==> src/rtl/fetch_pkg.sv <==
// Shared types and constants for the LEGv8 instruction-fetch queue.
// Latency: n/a (types only).
// Backpressure: n/a (types only).
package fetch_pkg;

  localparam int PC_W    = 64;
  localparam int INSTR_W = 32;

  // LEGv8 NOP encoding, for consumers that need a filler instruction.
  localparam logic [INSTR_W-1:0] NOP_INSTR = 32'hD503201F;

  typedef struct packed {
    logic [PC_W-1:0]    pc;
    logic [INSTR_W-1:0] instr;
  } fetch_entry_t;

  typedef enum logic [1:0] {
    IDLE = 2'd0,
    RUN  = 2'd1,
    FULL = 2'd2
  } fetch_state_t;

  // Instructions are word aligned; the low two bits of a target are dropped.
  function automatic logic [PC_W-1:0] align_pc(input logic [PC_W-1:0] pc);
    return {pc[PC_W-1:2], 2'b00};
  endfunction

endpackage

==> src/rtl/fetch_fifo.sv <==
// DEPTH-entry circular buffer of fetch entries with synchronous flush.
// Latency: a pushed entry becomes visible at the head on the next cycle.
// Backpressure: push ignored when full, pop ignored when empty, flush wins over both.
// Ports: clk/rst_n, push/push_dat, pop, flush, count, empty/full, head_dat.
module fetch_fifo
  import fetch_pkg::*;
#(
  parameter  int DEPTH = 4,
  localparam int PTR_W = $clog2(DEPTH),
  localparam int CNT_W = PTR_W + 1
) (
  input  logic             clk,
  input  logic             rst_n,
  input  logic             push,
  input  fetch_entry_t     push_dat,
  input  logic             pop,
  input  logic             flush,
  output logic [CNT_W-1:0] count,
  output logic             empty,
  output logic             full,
  output fetch_entry_t     head_dat
);

  fetch_entry_t     mem_q [DEPTH];
  logic [PTR_W-1:0] head_q, head_d;
  logic [PTR_W-1:0] tail_q, tail_d;
  logic [CNT_W-1:0] count_q, count_d;
  logic             do_push, do_pop;

  assign empty    = (count_q == '0);
  assign full     = (count_q == CNT_W'(DEPTH));
  assign count    = count_q;
  assign head_dat = mem_q[head_q];

  always_comb begin
    do_push = push && !full && !flush;
    do_pop  = pop && !empty && !flush;
    head_d  = head_q;
    tail_d  = tail_q;
    count_d = count_q;
    if (flush) begin
      head_d  = '0;
      tail_d  = '0;
      count_d = '0;
    end else begin
      // Pointers wrap naturally because DEPTH is a power of two.
      if (do_push) tail_d = tail_q + 1'b1;
      if (do_pop)  head_d = head_q + 1'b1;
      case ({do_push, do_pop})
        2'b10:   count_d = count_q + 1'b1;
        2'b01:   count_d = count_q - 1'b1;
        default: count_d = count_q;
      endcase
    end
  end

  always_ff @(posedge clk or negedge rst_n) begin
    if (!rst_n) begin
      head_q  <= '0;
      tail_q  <= '0;
      count_q <= '0;
    end else begin
      head_q  <= head_d;
      tail_q  <= tail_d;
      count_q <= count_d;
    end
  end

  // Payload storage needs no reset: the head is only consumed while count is non-zero.
  always_ff @(posedge clk) begin
    if (do_push) mem_q[tail_q] <= push_dat;
  end

endmodule

==> src/rtl/fetch_queue_ctrl.sv <==
// Fetch sequencer: drives imem address from fetch_pc and queues {pc, instr} for decode.
// Latency: a fetched word reaches deq one cycle after its enqueue; redirect refills after one cycle.
// Backpressure: valid/ready to decode; fetch stalls (pc held) while the queue is full.
// Ports: clk/reset (async active-low), fetch_en, imem_addr/imem_q, redirect_valid/redirect_pc,
//        deq_valid/deq_ready/deq_instr/deq_pc, q_count, fetch_cnt/flush_cnt.
// Optional: define FETCH_STATS_EN for saturating enqueue/flush counters (tied to 0 otherwise).
module fetch_queue_ctrl
  import fetch_pkg::*;
#(
  parameter int          AW       = 6,
  parameter int          DEPTH    = 4,
  parameter logic [63:0] RESET_PC = 64'h0
) (
  input  logic                     clk,
  input  logic                     reset,
  input  logic                     fetch_en,
  output logic [AW-1:0]            imem_addr,
  input  logic [31:0]              imem_q,
  input  logic                     redirect_valid,
  input  logic [63:0]              redirect_pc,
  output logic                     deq_valid,
  input  logic                     deq_ready,
  output logic [31:0]              deq_instr,
  output logic [63:0]              deq_pc,
  output logic [$clog2(DEPTH):0]   q_count,
  output logic [31:0]              fetch_cnt,
  output logic [31:0]              flush_cnt
);

  localparam int CNT_W = $clog2(DEPTH) + 1;

  fetch_state_t    state_q, state_d;
  logic [PC_W-1:0] fetch_pc_q, fetch_pc_d;
  logic            enq, deq_fire;
  logic            fifo_empty, fifo_full;
  fetch_entry_t    enq_dat, head;

  assign imem_addr = fetch_pc_q[AW+1:2];
  assign enq_dat   = '{pc: fetch_pc_q, instr: imem_q};

  fetch_fifo #(.DEPTH(DEPTH)) u_fifo (
    .clk      (clk),
    .rst_n    (reset),
    .push     (enq),
    .push_dat (enq_dat),
    .pop      (deq_fire),
    .flush    (redirect_valid),
    .count    (q_count),
    .empty    (fifo_empty),
    .full     (fifo_full),
    .head_dat (head)
  );

  // State register
  always_ff @(posedge clk or negedge reset) begin
    if (!reset) begin
      state_q    <= IDLE;
      fetch_pc_q <= RESET_PC;
    end else begin
      state_q    <= state_d;
      fetch_pc_q <= fetch_pc_d;
    end
  end

  // Next-state logic; redirect overrides every state.
  always_comb begin
    state_d = state_q;
    if (redirect_valid) begin
      state_d = fetch_en ? RUN : IDLE;
    end else begin
      case (state_q)
        IDLE: if (fetch_en) state_d = RUN;
        RUN: begin
          if (!fetch_en)
            state_d = IDLE;
          else if (enq && !deq_fire && q_count == CNT_W'(DEPTH - 1))
            state_d = FULL;
        end
        FULL: begin
          if (!fetch_en)     state_d = IDLE;
          else if (deq_fire) state_d = RUN;
        end
        default: state_d = IDLE;
      endcase
    end
  end

  // Outputs and datapath control. FULL never enqueues, so a pop there frees a slot
  // that is only refilled after the return to RUN.
  always_comb begin
    deq_valid  = !fifo_empty && !redirect_valid;
    deq_fire   = deq_valid && deq_ready;
    enq        = (state_q == RUN) && fetch_en && !fifo_full && !redirect_valid;
    deq_instr  = deq_valid ? head.instr : '0;
    deq_pc     = deq_valid ? head.pc : '0;
    fetch_pc_d = fetch_pc_q;
    if (redirect_valid) fetch_pc_d = align_pc(redirect_pc);
    else if (enq)       fetch_pc_d = fetch_pc_q + 64'd4;
  end

`ifdef FETCH_STATS_EN
  logic [31:0] fetch_cnt_q, fetch_cnt_d;
  logic [31:0] flush_cnt_q, flush_cnt_d;
  logic [32:0] flush_sum;

  always_comb begin
    fetch_cnt_d = fetch_cnt_q;
    flush_cnt_d = flush_cnt_q;
    flush_sum   = {1'b0, flush_cnt_q} + 33'(q_count);
    if (enq && fetch_cnt_q != '1) fetch_cnt_d = fetch_cnt_q + 32'd1;
    // Occupancy at the redirect cycle is exactly what gets discarded.
    if (redirect_valid) flush_cnt_d = flush_sum[32] ? '1 : flush_sum[31:0];
  end

  always_ff @(posedge clk or negedge reset) begin
    if (!reset) begin
      fetch_cnt_q <= '0;
      flush_cnt_q <= '0;
    end else begin
      fetch_cnt_q <= fetch_cnt_d;
      flush_cnt_q <= flush_cnt_d;
    end
  end

  assign fetch_cnt = fetch_cnt_q;
  assign flush_cnt = flush_cnt_q;
`else
  assign fetch_cnt = '0;
  assign flush_cnt = '0;
`endif

endmodule
==> config.mk <==
export PLATFORM = asap7
export DESIGN_NAME = fetch_queue_ctrl
export DESIGN_NICKNAME = d
export VERILOG_FILES = /design/src/rtl/fetch_pkg.sv /design/src/rtl/fetch_fifo.sv /design/src/rtl/fetch_queue_ctrl.sv
export SDC_FILE = /design/constraint.sdc
export NUM_CORES = 1
export LEC_CHECK = 0
export BUFFER_PORTS_ARGS = -buffer_cell BUFx2_ASAP7_75t_R
export CAP_MARGIN = 5
export CORE_MARGIN = 2
export CORE_UTILIZATION = 40
export CORNER = TC
export DETAILED_ROUTE_END_ITERATION = 10
export SYNTH_ARGS = -nofsm -noshare
export SYNTH_HDL_FRONTEND = slang
export SYNTH_SLANG_ARGS = --single-unit
==> constraint.sdc <==
# times in ps, capacitances in fF
create_clock -name clk -period 462 [get_ports clk]
set_input_delay 69.3 -clock clk [delete_from_list [all_inputs] [get_ports clk]]
set_output_delay 69.3 -clock clk [all_outputs]
set_load 5 [all_outputs]
==> asap7_excerpts/config.mk <==
# From asap7/config.mk (excerpt)
# A value set with ?= is a default, which the design's own settings replace.
export DONT_USE_CELLS          = *x1p*_ASAP7* *xp*_ASAP7*
export DONT_USE_CELLS          += SDF* ICG*
export PLACE_DENSITY ?= 0.60
export MIN_ROUTING_LAYER       ?= M2
export MIN_CLK_ROUTING_LAYER   ?= M4
export MAX_ROUTING_LAYER       ?= M7
==> asap7_excerpts/tech.lef <==
# From asap7/lef/asap7_tech_1x_201209.lef (excerpt)
LAYER M2
  TYPE ROUTING ;
  DIRECTION HORIZONTAL ;
  WIDTH 0.018 ;
  PITCH 0.045 0.036 ;
END M2
LAYER M3
  TYPE ROUTING ;
  DIRECTION VERTICAL ;
  PITCH 0.036 ;
  WIDTH 0.018 ;
END M3
LAYER M4
  TYPE ROUTING ;
  DIRECTION HORIZONTAL ;
  PITCH 0.048 ;
  WIDTH 0.024 ;
END M4
LAYER M5
  TYPE ROUTING ;
  DIRECTION VERTICAL ;
  PITCH 0.048 ;
  WIDTH 0.024 ;
END M5
LAYER M6
  TYPE ROUTING ;
  DIRECTION HORIZONTAL ;
  PITCH 0.064 ;
  WIDTH 0.032 ;
END M6
LAYER M7
  TYPE ROUTING ;
  DIRECTION VERTICAL ;
  PITCH 0.064 ;
  WIDTH 0.032 ;
  TYPE ROUTING ;
  DIRECTION VERTICAL ;
END M7
# From asap7/lef/asap7sc7p5t_28_R_1x_220121a.lef (excerpt)
SITE asap7sc7p5t
  CLASS CORE ;
  SIZE 0.054 BY 0.270 ;
END asap7sc7p5t
==> asap7_excerpts/setRC.tcl <==
# From asap7/setRC.tcl (excerpt)
# kohm/um and fF/um, for estimates until the routed wires are extracted.
set_layer_rc -layer M2 -resistance 4.62311E-02 -capacitance 1.84542E-01
set_layer_rc -layer M3 -resistance 3.63251E-02 -capacitance 1.53955E-01
set_layer_rc -layer M4 -resistance 2.03083E-02 -capacitance 1.89434E-01
set_layer_rc -layer M5 -resistance 1.93005E-02 -capacitance 1.71593E-01
set_layer_rc -layer M6 -resistance 1.18619E-02 -capacitance 1.76146E-01
set_layer_rc -layer M7 -resistance 1.25311E-02 -capacitance 1.47030E-01
set_wire_rc -signal -resistance 3.23151E-02 -capacitance 1.73323E-01
set_wire_rc -clock -resistance 5.13971E-02 -capacitance 1.44549E-01
==> asap7_excerpts/cells.lib <==
/* Excerpt of the cell library that the flow read, with its values unchanged. Cells: for some kinds
   of gate, the type with the most total area after synthesis of the first run. Some cells of the
   worst setup path after layout of the first run are included. Some of that path's arcs have their
   delay table, with only the index points near the path's slews and loads. Units and nominal
   conditions, the same in each file, are given once. Other cells, attributes and tables are
   omitted. */
/* asap7/lib/NLDM/asap7sc7p5t_INVBUF_RVT_TT_nldm_220122.lib.gz */
library (asap7sc7p5t_INVBUF_RVT_TT_nldm_211120) {
  delay_model : table_lookup;
  capacitive_load_unit (1,ff);
  leakage_power_unit : "1pW";
  time_unit : "1ps";
  voltage_unit : "1V";
  nom_temperature : 25;
  nom_voltage : 0.7;
  operating_conditions (PVT_0P7V_25C) {
    process : 1;
    temperature : 25;
    voltage : 0.7;
  }
  lu_table_template (delay_template_7x7_x1) {
    variable_1 : input_net_transition;
    variable_2 : total_output_net_capacitance;
  }
  cell (BUFx16f_ASAP7_75t_R) {
    area : 0.32076;
    pin (Y) {
      direction : output;
      function : "A";
      timing () {
        related_pin : "A";
        timing_sense : positive_unate;
        timing_type : combinational;
        cell_fall (delay_template_7x7_x1) {
          index_1 ("10, 20");
          index_2 ("46.08, 92.16");
          values ( \
            "31.7075, 42.4223", \
            "35.3954, 46.1471" \
          );
        }
      }
    }
    pin (A) {
      direction : input;
      capacitance : 2.34187;
    }
  }
  cell (BUFx6f_ASAP7_75t_R) {
    area : 0.1458;
    pin (Y) {
      direction : output;
      function : "A";
      timing () {
        related_pin : "A";
        timing_sense : positive_unate;
        timing_type : combinational;
        cell_fall (delay_template_7x7_x1) {
          index_1 ("40, 80");
          index_2 ("2.88, 5.76, 11.52");
          values ( \
            "27.2737, 29.6023, 33.501", \
            "35.5785, 38.1133, 42.1747" \
          );
        }
      }
    }
    pin (A) {
      direction : input;
      capacitance : 1.20287;
    }
  }
}
/* asap7/lib/NLDM/asap7sc7p5t_OA_RVT_TT_nldm_211120.lib.gz */
library (asap7sc7p5t_OA_RVT_TT_nldm_211120) {
  lu_table_template (delay_template_7x7_x1) {
    variable_1 : input_net_transition;
    variable_2 : total_output_net_capacitance;
  }
  cell (OA211x2_ASAP7_75t_R) {
    area : 0.11664;
    pin (Y) {
      direction : output;
      function : "(A1 * B * C) + (A2 * B * C)";
      timing () {
        related_pin : "A2";
        timing_sense : positive_unate;
        timing_type : combinational;
        cell_fall (delay_template_7x7_x1) {
          index_1 ("80, 160, 320");
          index_2 ("1.44, 2.88");
          values ( \
            "53.2941, 57.3994", \
            "68.507, 72.948", \
            "90.3945, 95.163" \
          );
        }
      }
    }
    pin (A1) {
      direction : input;
      capacitance : 0.488092;
    }
    pin (A2) {
      direction : input;
      capacitance : 0.516908;
    }
    pin (B) {
      direction : input;
      capacitance : 0.393812;
    }
    pin (C) {
      direction : input;
      capacitance : 0.404454;
    }
  }
  cell (OA21x2_ASAP7_75t_R) {
    area : 0.10206;
    leakage_power () {
      value : 177.822;
    }
    pin (Y) {
      direction : output;
      function : "(A1 * B) + (A2 * B)";
      timing () {
        related_pin : "A2";
        timing_sense : positive_unate;
        timing_type : combinational;
        cell_fall (delay_template_7x7_x1) {
          index_1 ("5, 10, 20, 40");
          index_2 ("1.44, 2.88");
          values ( \
            "23.7496, 27.2029", \
            "25.1128, 28.5773", \
            "28.2634, 31.7266", \
            "34.282, 37.7652" \
          );
        }
      }
    }
    pin (A1) {
      direction : input;
      capacitance : 0.554684;
    }
    pin (A2) {
      direction : input;
      capacitance : 0.584891;
    }
    pin (B) {
      direction : input;
      capacitance : 0.572654;
    }
  }
}
/* asap7/lib/NLDM/asap7sc7p5t_SEQ_RVT_TT_nldm_220123.lib */
library (asap7sc7p5t_SEQ_RVT_TT_nldm_220123) {
  lu_table_template (delay_template_7x7) {
    variable_1 : input_net_transition;
    variable_2 : total_output_net_capacitance;
  }
  cell (DFFASRHQNx1_ASAP7_75t_R) {
    area : 0.37908;
    pin (QN) {
      direction : output;
      function : "IQN";
      timing () {
        related_pin : "CLK";
        timing_sense : non_unate;
        timing_type : rising_edge;
        cell_fall (delay_template_7x7) {
          index_1 ("10, 20");
          index_2 ("2.88, 5.76");
          values ( \
            "68.9454, 82.3745", \
            "72.3062, 85.7377" \
          );
        }
      }
    }
    pin (CLK) {
      direction : input;
      capacitance : 0.462899;
    }
    pin (D) {
      direction : input;
      capacitance : 0.561679;
    }
    pin (RESETN) {
      direction : input;
      capacitance : 0.73979;
    }
    pin (SETN) {
      direction : input;
      capacitance : 1.07945;
    }
    ff (IQN,IQNN) {
      clear : "!SETN";
      clocked_on : "CLK";
      next_state : "!D";
      preset : "!RESETN";
    }
  }
  cell (DFFHQNx1_ASAP7_75t_R) {
    area : 0.2916;
    leakage_power () {
      value : 229.737;
    }
    pin (QN) {
      direction : output;
      function : "IQN";
    }
    pin (CLK) {
      direction : input;
      capacitance : 0.474736;
    }
    pin (D) {
      direction : input;
      capacitance : 0.558822;
    }
    ff (IQN,IQNN) {
      clocked_on : "CLK";
      next_state : "!D";
    }
  }
}
/* asap7/lib/NLDM/asap7sc7p5t_SIMPLE_RVT_TT_nldm_211120.lib.gz */
library (asap7sc7p5t_SIMPLE_RVT_TT_nldm_211120) {
  cell (NAND2x1_ASAP7_75t_R) {
    area : 0.08748;
    leakage_power () {
      value : 91.2355;
    }
    pin (Y) {
      direction : output;
      function : "(!A) + (!B)";
    }
    pin (A) {
      direction : input;
      capacitance : 0.990183;
    }
    pin (B) {
      direction : input;
      capacitance : 0.990331;
    }
  }
}
# Cells and area after synthesis of the first run, for the excerpt's cell types
# synth_cells_by_type
lib_cell,n,area_um2
DFFHQNx1,376,109.642
NAND2x1,440,38.491
OA21x2,349,35.619
DFFASRHQNx1,71,26.915
OA211x2,193,22.512
BUFx6f,2,0.292
other types (29),1162,91.169
all cells,2593,324.638

# Slew, load and delay along the final worst setup path of the first run
# With extracted wires. A load is pins plus wire; the timer also models wire resistance, so a delay can differ from the table's value at that load.
# layout_launch
path_kind,reg-to-output
launch_clk_at_ps,98.3
# layout_path_arcs
lib_cell,pins,edge_in_out,wire_delay_in_ps,input_slew_ps,output_load_fF,cell_delay_ps,t_out_ps
DFFASRHQNx1,CLK->QN,rise->fall,0.0,16.7,3.15,72.4,170.8
BUFx6f,A->Y,fall->fall,0.2,40.4,6.64,29.6,200.5
BUFx16f,A->Y,fall->fall,1.3,14.8,71.53,25.8,227.6
OA211x2,A2->Y,fall->fall,54.6,173.5,0.68,68.0,350.1
OA21x2,A2->Y,fall->fall,0.1,16.9,0.65,25.4,375.5
BUFx2,A->Y,fall->fall,0.1,8.6,5.81,27.3,402.9
# layout_capture
arrival_time_ps,404.3
t_required_ps,392.7
slack_ps,-11.6

==> results of run 1 <==
power by group through the flow:
stage	clock network [mW]	registers [mW]	logic (mW)
finish	0.878	1.70	1.53
global route	0.922	1.72	1.61
CTS	0.891	1.71	1.52
detailed placement	0	1.74	1.50
global placement	0	1.74	1.49
floorplan	0	1.71	1.29
metal layers:
layer / GRT usage [%] / wire, µm / vias up
M1: - / - / 8840
M2: 20.6 / 3190 / 13000
M3: 18.4 / 3850 / 1364
M4: 2.82 / 856 / 235
M5: 1.60 / 282 / 0
M6: 0 / 0 / 0
M7: 0 / 0 / -
cells by family (layout without fill, tap and decap cells):
| family | after synthesis | in the layout | synth area share [%] |
|---|---|---|---|
| AOI/OAI and AO/OA | 827 | 827 | 26.8 |
| xor gates and xnor gates | 3 | 3 | 0.148 |
| DFF | 447 | 447 | 42.1 |
| other | 2 | 137 | 0.0269 |
| buffers and inverters | 562 | 646 | 10.2 |
| and+or+nand+nor | 752 | 752 | 20.7 |
registers in the layout (all words and copies together) (netlist names):
signal and cells:
u_fifo.tail_q 2, u_fifo.count 3, u_fifo.mem_q 376, fetch_pc_q 62
state_q 2, u_fifo.head_q 2
synthesized netlist by cell type, types with 4 or more instances:
master / n / share of area, %
AND2x2: 81 / 2.2
AND3x1: 14 / 0.38
AND4x1: 7 / 0.22
AO21x1: 195 / 5.3
AO221x1: 14 / 0.63
AO222x2: 4 / 0.22
AO22x1: 13 / 0.53
AO32x1: 26 / 0.93
AOI211x1: 4 / 0.22
AOI21x1: 14 / 0.50
BUFx2: 285 / 6.4
DFFASRHQNx1: 71 / 8.3
DFFHQNx1: 376 / 34
INVx1: 273 / 3.7
NAND2x1: 440 / 12
NOR2x1: 89 / 2.4
OA211x2: 193 / 6.9
OA21x2: 349 / 11
OAI21x1: 11 / 0.40
OR2x2: 19 / 0.51
OR3x1: 34 / 0.92
OR4x1: 47 / 1.5
OR5x1: 17 / 0.61
worst min-delay path by stage:
stage                             startpoint                             to  slack (ps)  cells past startpoint
5_1_grt                      redirect_pc[27]     fetch_pc_q[27]$_DFFE_PN0P_         0.3                      3
3_3_place_gp   u_fifo.mem_q[0][48]$_DFFE_PP_  u_fifo.mem_q[0][48]$_DFFE_PP_          53                      1
3_5_place_dp   u_fifo.mem_q[0][72]$_DFFE_PP_  u_fifo.mem_q[0][72]$_DFFE_PP_          54                      1
4_1_cts                      redirect_pc[49]     fetch_pc_q[49]$_DFFE_PN0P_        0.02                      2
6_report                     redirect_pc[37]     fetch_pc_q[37]$_DFFE_PN0P_           7                      3
2_1_floorplan                          reset     fetch_pc_q[10]$_DFFE_PN0P_          48                      0
metrics by stage:
stage          hold WS (ps)  TNS (ps)  std cells
6_report               7.22     -23.1       3073
3_5_place_dp           53.8         0       2964
5_1_grt               0.335      -297       3073
2_1_floorplan          48.1         0       2728
4_1_cts              0.0154         0       3069
3_3_place_gp           53.1         0       2964
area by class of cell:
| cell class | count | share of cell area, % |
|---|---|---|
| Tap cell | 261 | 2.14 |
| Clock buffer | 42 | 2.90 |
| Multi-Input combinational cell | 1582 | 43.6 |
| Tie cell | 137 | 1.68 |
| Clock inverter | 7 | 0.148 |
| Inverter | 274 | 3.39 |
| Sequential cell | 447 | 38.4 |
| Timing Repair Buffer | 323 | 7.72 |
critical path: stages (launching register included):
cell and delay (ps):
DFFASRHQNx1 72, BUFx6f 30, BUFx16f 26, OA211x2 68, OA21x2 25, BUFx2 27
timing repair:
item                                   CTS  global route
setup endpoints to repair               53            58
hold buffers                            54             2
setup buffers                            2             2
endpoints found under the hold margin   87             3
gates resized for setup                  2            15
pin swaps                                0            24
==> summary.md, run 1 <==
| Metric | Value |
|---|---|
| CTS tree | built |
| I/O Pins | about 270 |
| Die Span Y | between 30 and 40 µm |
| Clock power share | 21.3% |
| HP Class | in -> reg |
| Yosys warning count | 1 |
| Final #Nets | roughly 2900 |
| Register Area | ~140 µm² |
| Data arrival, critical path | around 400 ps |
| CTS sink count | about 450 |
| Total power | ~4 mW |
| Setup crit start kind | register |
| Final Util | roughly 45% |
| Main synth FF type | DFFHQNx1 |
| Crit share post-route | 103% |
| Share of post-route cells with drive strength above 1 | between 30% and 40% |
| Post-Syn Area | approximately 320 µm² |
| Leakage power | 321 nW |
| Max frequency | 2110 MHz |
| Die ar. | ~1100 µm² |
| Total grt overflow | 0 |
| Status | finished, violations left |
| Post-route setup slack | -11.6 ps |
| Crit path kind | reg -> out |
| Fin Clk Skew | just over 10 ps |
| Crit Reg-Reg Startpoint | u_fifo.count[0]$_DFFE_PN0P_ |
| Clk root buf | BUFx8 |
| Area of the multi-input gates | ~160 µm² |
| Residual DRC | 0 |
| Number of DRC markers in iteration 0 | between 400 and 500 |
| Net Sw Frac | between 30% and 40% |
| Final wirelength | between 8000 and 9000 µm |
| First-pass iteration count of the detailed router | 4 |
| Via count | roughly 23000 |
| P_sw | approximately 1.4 mW |
| RSZ-0062 raised after global routing | yes |
| Placed Instance Area | 340 µm² |
| Crit path max fanout | 76 |
| Asr flop ratio synth | between 10% and 20% |
| Logic gate share of total power | between 30% and 40% |
| Internal power | approximately 2.7 mW |
| Setup violations, final | 6 |
| Inserted Clock Buffers | 27 |
| Synthesized flop and latch total | between 400 and 500 |
| Final GP Congestion | ~0.56 |
| Pwr per Cell Area | roughly 12000 nW/µm² |
| Clk buf depth | 3 |
| Pre-CTS WS | 46.6 ps |
| Req. time, crit path | 393 ps |
| Flop pwr share | 41.4% |
| Fill cells | approximately 4100 |
| Fin crit period | 474 ps |
| Worst r2r dst | u_fifo.mem_q[3][74]$_DFFE_PP_ |
| Starting Density | just over 40% |
| Hold Fails Final Rpt | 0 |
| Final Max Tran Viols | 0 |
| Area growth syn-to-layout | 9.56% |
| Most frequent cells in the layout | NAND2x1, DFFHQNx1, OA21x2 |
| Post-DRT Antenna Nets | 0 |
| Pin count of the biggest net entering global routing | around 120 |
| End point of the critical path | deq_instr[16] |
| Worst IR Drop VDD | about 4300 µV |
| CTS clk-pin slew, worst paths | 17 ps |
| Vias/cell | 7.63 |
| Worst Setup End Kind | primary output |
| Buffers added on ports | about 200 |
| Die width | 32.5 µm |
| Row count | around 100 |
| Post-route cell area | 356 µm² |
| Most common cell after layout, fill and taps aside | NAND2x1 |
| Syn Area/Cell | ~0.13 µm² |
| Max-capacitance violation count | 0 |
| DP HPWL | 5370 µm |
| Antenna cells | 0 |
| Cell count after synthesis | roughly 2600 |
| Beginning of the critical path | u_fifo.head_q[0]$_DFFE_PN0P_ |
| Relative slew slack | a little under a quarter |
| Flop-to-flop setup slack | 22 ps |
| Tightest Pin Transition | ~250 ps |
| Htree depth | 1 |
| Clock Latency Late Sink | roughly 100 ps |
| Core Footprint | between 700 and 800 µm² |
| Worst R2R Path Depth | 8 |
| Synth unique cells | 35 |
| Violated checks | setup timing |
| Drt wl/cell | between 2 and 3 µm |
| Sequential cell area fraction in the yosys report | a little over two fifths |
| Vias in the first global route | 21300 |
| Tot GR Track Use | between 8 and 9% |
| First-pass GRT wire length | ~12000 µm |
Power figures use the tool's default switching activity.
==> run 2, diff against run 1 <==
- CORE_UTILIZATION: 40 -> 45
- PLACE_DENSITY: not set -> 0.66
==> summary.md, run 2 (synthesized netlist as in run 1, its figures left out) <==
| Metric | Value |
|---|---|
| Max-capacitance violation count | 0 (unchanged) |
| Data arrival, critical path | 445 ps (+40 ps) |
| Post-route setup slack | -51.8 ps (-40.3 ps) |
| Finished Layout Cells | 3049 (-0.78%) |
| Flop-to-flop setup slack | 33 ps (+11 ps) |
| Violated checks | setup timing |
| Htree depth | 1 (unchanged) |
| RSZ-0062 raised after global routing | yes |
| Most frequent cells in the layout | NAND2x1, DFFHQNx1, OA21x2 |
| Die width | 30.9 µm (-5.0%) |
| Largest Register | u_fifo.mem_q |
| Pin count of the biggest net entering global routing | 139 (+14%) |
| Drt wl/cell | 2.58 µm (-3.0%) |
| First-pass GRT wire length | 11900 µm (-1.9%) |
| Fill cells | 3592 (-12%) |
| Antenna cells | 0 (unchanged) |
| Area of the multi-input gates | 155 µm² (about the same) |
| Logic gate share of total power | 36.9% (-0.4 points) |
| DP HPWL | 5210 µm (-3.0%) |
| Crit share post-route | 111% (+8.7 points) |
| Max frequency | 1950 MHz (-7.8%) |
| Fin Clk Skew | 12.3 ps (+2.15 ps) |
| Most common cell after layout, fill and taps aside | NAND2x1 |
| P_sw | 1.37 mW (-0.17%) |
| Inserted Clock Buffers | 26 (-3.7%) |
| Max reg flops | 376 (unchanged) |
| Crit Reg-Reg Startpoint | fetch_pc_q[5]$_DFFE_PN0P_ |
| Core Footprint | 709 µm² (-11%) |
| Hold Fails Final Rpt | 0 (unchanged) |
| Worst R2R Path Depth | 7 (-1) |
| Final #Nets | 2886 (-0.24%) |
| Fin crit period | 514 ps (+40.3 ps) |
| Hold Crit Depth | 3 (unchanged) |
| Vias/cell | 7.68 (+0.76%) |
| Worst r2r dst | fetch_pc_q[63]$_DFFE_PN0P_ |
| Crit path max fanout | 138 (+82%) |
| Die Span Y | 30.9 µm (-5.0%) |
| CTS tree | built |
| Relative slew slack | 6.33% (-17 points) |
| CTS clk-pin slew, worst paths | 19 ps (+2 ps) |
| HP Class | in -> reg |
| Area growth syn-to-layout | 9.14% |
| Final GP Congestion | 0.563 (+0.29%) |
| Clock Latency Late Sink | 100 ps (about the same) |
| Worst Setup End Kind | primary output |
| Clk root buf | BUFx8 |
| Flop pwr share | 41.5% (about the same) |
| Die ar. | 952 µm² (-9.8%) |
| Final Max Tran Viols | 0 (unchanged) |
| Number of DRC markers in iteration 0 | 659 (+37%) |
| Worst IR Drop VDD | 5670 µV (+33%) |
| Starting Density | 45.8% (+5.1 points) |
| Tot GR Track Use | 9.48% (+0.53 points) |
| Share of post-route cells with drive strength above 1 | 36.6% (-0.13 points) |
| Residual DRC | 0 (unchanged) |
| Setup crit start kind | register |
| Row count | 98 (-5.8%) |
| Clk buf depth | 3 (unchanged) |
| Status | finished, violations left |
| I/O Pins | 271 (unchanged) |
| Net Sw Frac | 33.4% (-0.072 points) |
| Tightest Pin Transition | 300 ps (+54.5 ps) |
| Crit path largest cell delay | 84 ps (+12 ps) |
| Crit-path slowest cell | OA211x2 |
| WHS Endpoint | fetch_pc_q[4]$_DFFE_PN0P_ |
| CTS sink count | 447 (unchanged) |
| Buffers added on ports | 202 (unchanged) |
| Via count | 23400 (-0.030%) |
| Critical path cell sequence | BUFx24 -> OA211x2 -> OA21x2 -> BUFx2 |
| First-pass iteration count of the detailed router | 4 (unchanged) |
| Leakage power | 319 nW (-0.60%) |
| Vias in the first global route | 21200 (-0.86%) |
| Internal power | 2.74 mW (+0.15%) |
| Final setup TNS | -699 ps (-676 ps) |
| Crit path kind | reg -> out |
| Req. time, crit path | 393 ps (about the same) |
| Dpl cells | 2943 (-0.71%) |
| Total grt overflow | 0 (unchanged) |
| Final wirelength | 7870 µm (-3.8%) |
| Register Area | 137 µm² (unchanged) |
| Setup violations, final | 30 (+24) |
| Hold Crit Start | redirect_pc[4] |
| Clock power share | 21.5% (+0.2 points) |
| Post-DRT Antenna Nets | 0 (unchanged) |
| Pwr per Cell Area | 11600 nW/µm² (+0.43%) |
-- run 2: metal layers --
metal  GRT usage, %  vias up  routed length (µm)
M2             22.0    12800                2910
M6                0        0                   0
M4             2.58      212                 902
M7                0        -                   0
M3             19.6     1584                3800
M5             1.86        0                 256
M1                -     8824                   -
-- run 2: cell type report --
| type | instances | share of cell area (%) |
|---|---|---|
| inverters | 274 | 3.40 |
| clock buffers | 38 | 2.91 |
| tie cells | 137 | 1.69 |
| repair buffers | 316 | 7.42 |
| multi-input cells | 1582 | 43.8 |
| well taps | 246 | 2.02 |
| repair inverters | 1 | 0.0165 |
| clock inverters | 8 | 0.177 |
| flip-flops and latches | 447 | 38.5 |
-- run 2: how the worst max path moves through the flow --
stage / end / start / cells past startpoint / slack [ps]
2_1_floorplan: u_fifo.mem_q[2][70]$_DFFE_PP_ / u_fifo.count[1]$_DFFE_PN0P_ / 9 / 85
3_3_place_gp: u_fifo.mem_q[0][84]$_DFFE_PP_ / redirect_valid / 9 / 37
3_5_place_dp: u_fifo.mem_q[2][78]$_DFFE_PP_ / redirect_valid / 9 / 33
4_1_cts: deq_instr[4] / u_fifo.count[1]$_DFFE_PN0P_ / 5 / 0.08
5_1_grt: deq_pc[49] / u_fifo.head_q[0]$_DFFE_PN0P_ / 5 / -42
6_report: deq_pc[49] / u_fifo.head_q[0]$_DFFE_PN0P_ / 4 / -52
-- run 2: worst max-delay path: cells and delay by family, from the launching register on --
kind | cells | cell delay, ps
buf+inv | 2 | 68
compound gates | 2 | 112
flops | 1 | 74
-- run 2: what timing repair did --
action | in CTS | in global routing
setup endpoints to repair | 0 | 78
hold buffers | 58 | 0
endpoints found under the hold margin | 93 | 0
setup buffers | 0 | 1
gates resized for setup | 0 | 24
-- run 2: per-stage QoR --
step / power [mW] / setup WS (ps) / util [%] / area, µm² / hold WS [ps]
floorplan: 3.00 / 85.0 / - / 331 / 48.1
global route: 4.24 / -42.1 / 50.0 / 354 / 0.814
CTS: 4.12 / 0.0812 / 49.8 / 353 / 1.09
finish: 4.12 / -51.8 / 50.0 / 354 / 5.01
global placement: 3.23 / 37.3 / 47.7 / 338 / 53.2
detailed placement: 3.24 / 32.7 / 47.7 / 338 / 54.0
-- run 2: power groups by stage --
stage / logic (mW) / registers [mW] / clock network (mW)
3_5_place_dp: 1.50 / 1.75 / 0
3_3_place_gp: 1.48 / 1.74 / 0
2_1_floorplan: 1.29 / 1.71 / 0
5_1_grt: 1.59 / 1.72 / 0.926
6_report: 1.52 / 1.71 / 0.886
4_1_cts: 1.51 / 1.71 / 0.895
==> run 3, diff against run 2 <==
- ABC_AREA: not set -> 1
- CORE_MARGIN: 2 -> not set
==> summary.md, run 3 <==
| Metric | Value |
|---|---|
| Status | finished, violations left |
| Violated checks | setup timing |
| Tightest Pin Transition | 271 ps (-29.0 ps) |
| Die Span Y | 29.1 µm (-5.7%) |
| I/O Pins | 271 (unchanged) |
| Largest Register | u_fifo.mem_q |
| Data arrival, critical path | 558 ps (+113 ps) |
| Vias/cell | 7.64 (-0.59%) |
| Min Hold Slack | 4.11 ps (-0.899 ps) |
| Crit share post-route | 104% (-7.5 points) |
| Drt wl/cell | 2.50 µm (-3.2%) |
| Final #Nets | 2865 (-0.73%) |
| M4 wire len | 651 µm (-28%) |
| Crit path max fanout | 99 (-28%) |
| Share of post-route cells with drive strength above 1 | 29.4% (-7.2 points) |
| M3 WL post-DR | 3780 µm (-0.50%) |
| Final wirelength | 7580 µm (-3.7%) |
| Total grt overflow | 0 (unchanged) |
| Number of DRC markers in iteration 0 | 347 (-47%) |
| Area growth syn-to-layout | 9.28% |
| Synth area leaders | DFFHQNx1, NAND2x1, OA21x2, AO21x1, DFFASRHQNx1 |
| Synth cell count leaders | NAND2x1, AO21x1, OA21x2 |
| Clk root buf | BUFx8 |
| Worst Setup End Kind | register |
| Beginning of the critical path | u_fifo.count[0]$_DFFE_PN0P_ |
| Antenna cells | 0 (unchanged) |
| Starting Density | 45.3% (-0.54 points) |
| Hold Crit Start | redirect_pc[3] |
| Yosys top cell area share | 33.2% (-0.62 points) |
| Clk buf depth | 3 (unchanged) |
| Setup crit start kind | register |
| Pre-CTS WS | 57.8 ps (+25.1 ps) |
| Final Max Tran Viols | 0 (unchanged) |
| Hold Fails Final Rpt | 0 (unchanged) |
| Worst IR Drop VDD | 7110 µV (+25%) |
| Max frequency | 2090 MHz (+7.2%) |
| Dominant cell type by area after synthesis | DFFHQNx1 |
| Via count | 23200 (-1.1%) |
| Htree depth | 1 (unchanged) |
| Cell count after synthesis | 2544 (-1.9%) |
| Core Footprint | 730 µm² (+3.1%) |
| Vias in the first global route | 21300 (+0.70%) |
| Relative slew slack | 15.4% (+9.1 points) |
| Buffers added on ports | 202 (unchanged) |
| Synthesized flop and latch total | 447 (unchanged) |
| Crit path kind | reg -> reg |
| CTS clk-pin slew, worst paths | 17 ps (-2 ps) |
| Post-route setup slack | -17.2 ps (+34.7 ps) |
| Die width | 29.1 µm (-5.7%) |
| Most frequent cells in the layout | NAND2x1, AO21x1, OA21x2 |
| Most common cell after layout, fill and taps aside | NAND2x1 |
| Residual DRC | 0 (unchanged) |
| Synth unique cells | 32 (-8.6%) |
| Max-capacitance violation count | 0 (unchanged) |
| Setup violations, final | 18 (-40%) |
| Row count | 100 (+2.0%) |
| Crit Reg-Reg Startpoint | u_fifo.count[0]$_DFFE_PN0P_ |
| Pwr per Cell Area | 13300 nW/µm² (+15%) |
| RSZ-0062 raised after global routing | yes |
| Fin Clk Skew | 11.9 ps (-0.370 ps) |
| Post-Syn Area | 331 µm² (+1.9%) |
| Pin count of the biggest net entering global routing | 191 (+37%) |
| CTS sink count | 447 (unchanged) |
| First-pass iteration count of the detailed router | 3 (-1) |
| Req. time, crit path | 540 ps (+148 ps) |
| Sequential cell area fraction in the yosys report | 41.3% (-0.77 points) |
| M2 wire length | 2960 µm (+1.6%) |
| Syn Area/Cell | 0.130 µm² (+3.8%) |
| Post-DRT Antenna Nets | 0 (unchanged) |
| Leakage power | 310 nW (-2.7%) |
| Inserted Clock Buffers | 25 (-3.8%) |
| HP Class | in -> reg |
| Die ar. | 847 µm² (-11%) |
| Fin crit period | 479 ps (-34.7 ps) |
| Yosys warning count | 1 (unchanged) |
| CTS tree | built |
| First-pass GRT wire length | 11500 µm (-3.1%) |
| Most common cell in the synthesized netlist | NAND2x1 |
| Highest Signal Layer | M5 |
| Main synth FF type | DFFHQNx1 |
| Final GP Congestion | 0.578 (+2.7%) |
| Tot GR Track Use | 10.2% (+0.76 points) |
| Clock Latency Late Sink | 99 ps (about the same) |
| DP HPWL | 4910 µm (-5.8%) |
| Asr flop ratio synth | 15.9% (unchanged) |
| Max reg flops | 376 (unchanged) |
-- run 3: what timing repair did --
item                       4_1_cts  5_1_grt
hold buffers                    64        0
hold endpoints to repair       160        0
gates cloned                     2        2
setup buffers                    2        1
resized for setup                5       42
setup endpoints to repair       50       79
pin swaps                        1       19
-- run 3: kinds of logic (layout without fill, tap and decap cells) --
family	after synthesis	in the layout	synth area share (%)
XOR/XNOR	19	19	0.922
other	2	137	0.0265
AO/OA/AOI/OAI	1026	1026	31.3
flip-flops	447	447	41.3
AND/OR/NAND/NOR	708	708	19.2
buffers and inverters	342	445	7.22
-- run 3: layout make-up --
cell class	instances	area, µm²
fillers	3747	369
multi-input cells	1753	170
flip-flops and latches	447	137
repair buffers	306	26.9
clock buffers	40	9.64
well taps	251	7.32
tie cells	137	5.99
inverters	93	4.33
clock inverters	5	0.379
repair inverters	1	0.0875
-- run 3: per-stage QoR --
step / instances / util, % / TNS [ps] / total power, mW / area [µm²]
floorplan: 2679 / - / 0 / 3.69 / 337
global placement: 2916 / 47.1 / 0 / 3.95 / 344
detailed placement: 2916 / 47.1 / 0 / 3.97 / 344
CTS: 3029 / 49.2 / 0 / 4.81 / 360
global route: 3033 / 49.5 / -43.9 / 4.97 / 361
finish: 3033 / 49.5 / -225 / 4.82 / 361
-- run 3: worst max-delay path, stage by stage, from the launching register on --
cell and delay, ps:
DFFASRHQNx1 69, BUFx3 33, AND2x4 26, NAND2x2 15, NAND2x2 18, OR3x1 43
BUFx24 36, BUFx24 48, NAND2x1 43, OA21x2 28
-- run 3: worst paths after layout --
path | to | cells past startpoint | slack (ps)
worst max-delay path | u_fifo.mem_q[1][63]$_DFFE_PP_ | 9 | -17
worst min-delay path | fetch_pc_q[3]$_DFFE_PN0P_ | 3 | 4
worst max register to register | u_fifo.mem_q[1][63]$_DFFE_PP_ | 9 | -17
worst min register to register | u_fifo.mem_q[3][76]$_DFFE_PP_ | 2 | 65
max in group asynchronous | fetch_pc_q[17]$_DFFE_PN0P_ | 2 | 373
min in group asynchronous | fetch_pc_q[50]$_DFFE_PN0P_ | 2 | 28
-- run 3: metal layers --
layer	up-vias	global-route usage, %
M1	8723	-
M2	12900	24.3
M3	1329	21.7
M4	194	1.94
M5	0	1.64
M6	0	0
M7	-	0
-- run 3: power breakdown --
part	internal, mW	switching, mW	leakage (nW)
Combinational	0.946	1.01	200
Clock	0.434	0.398	15.1
Sequential	1.77	0.271	95.1
Total	3.15	1.67	310
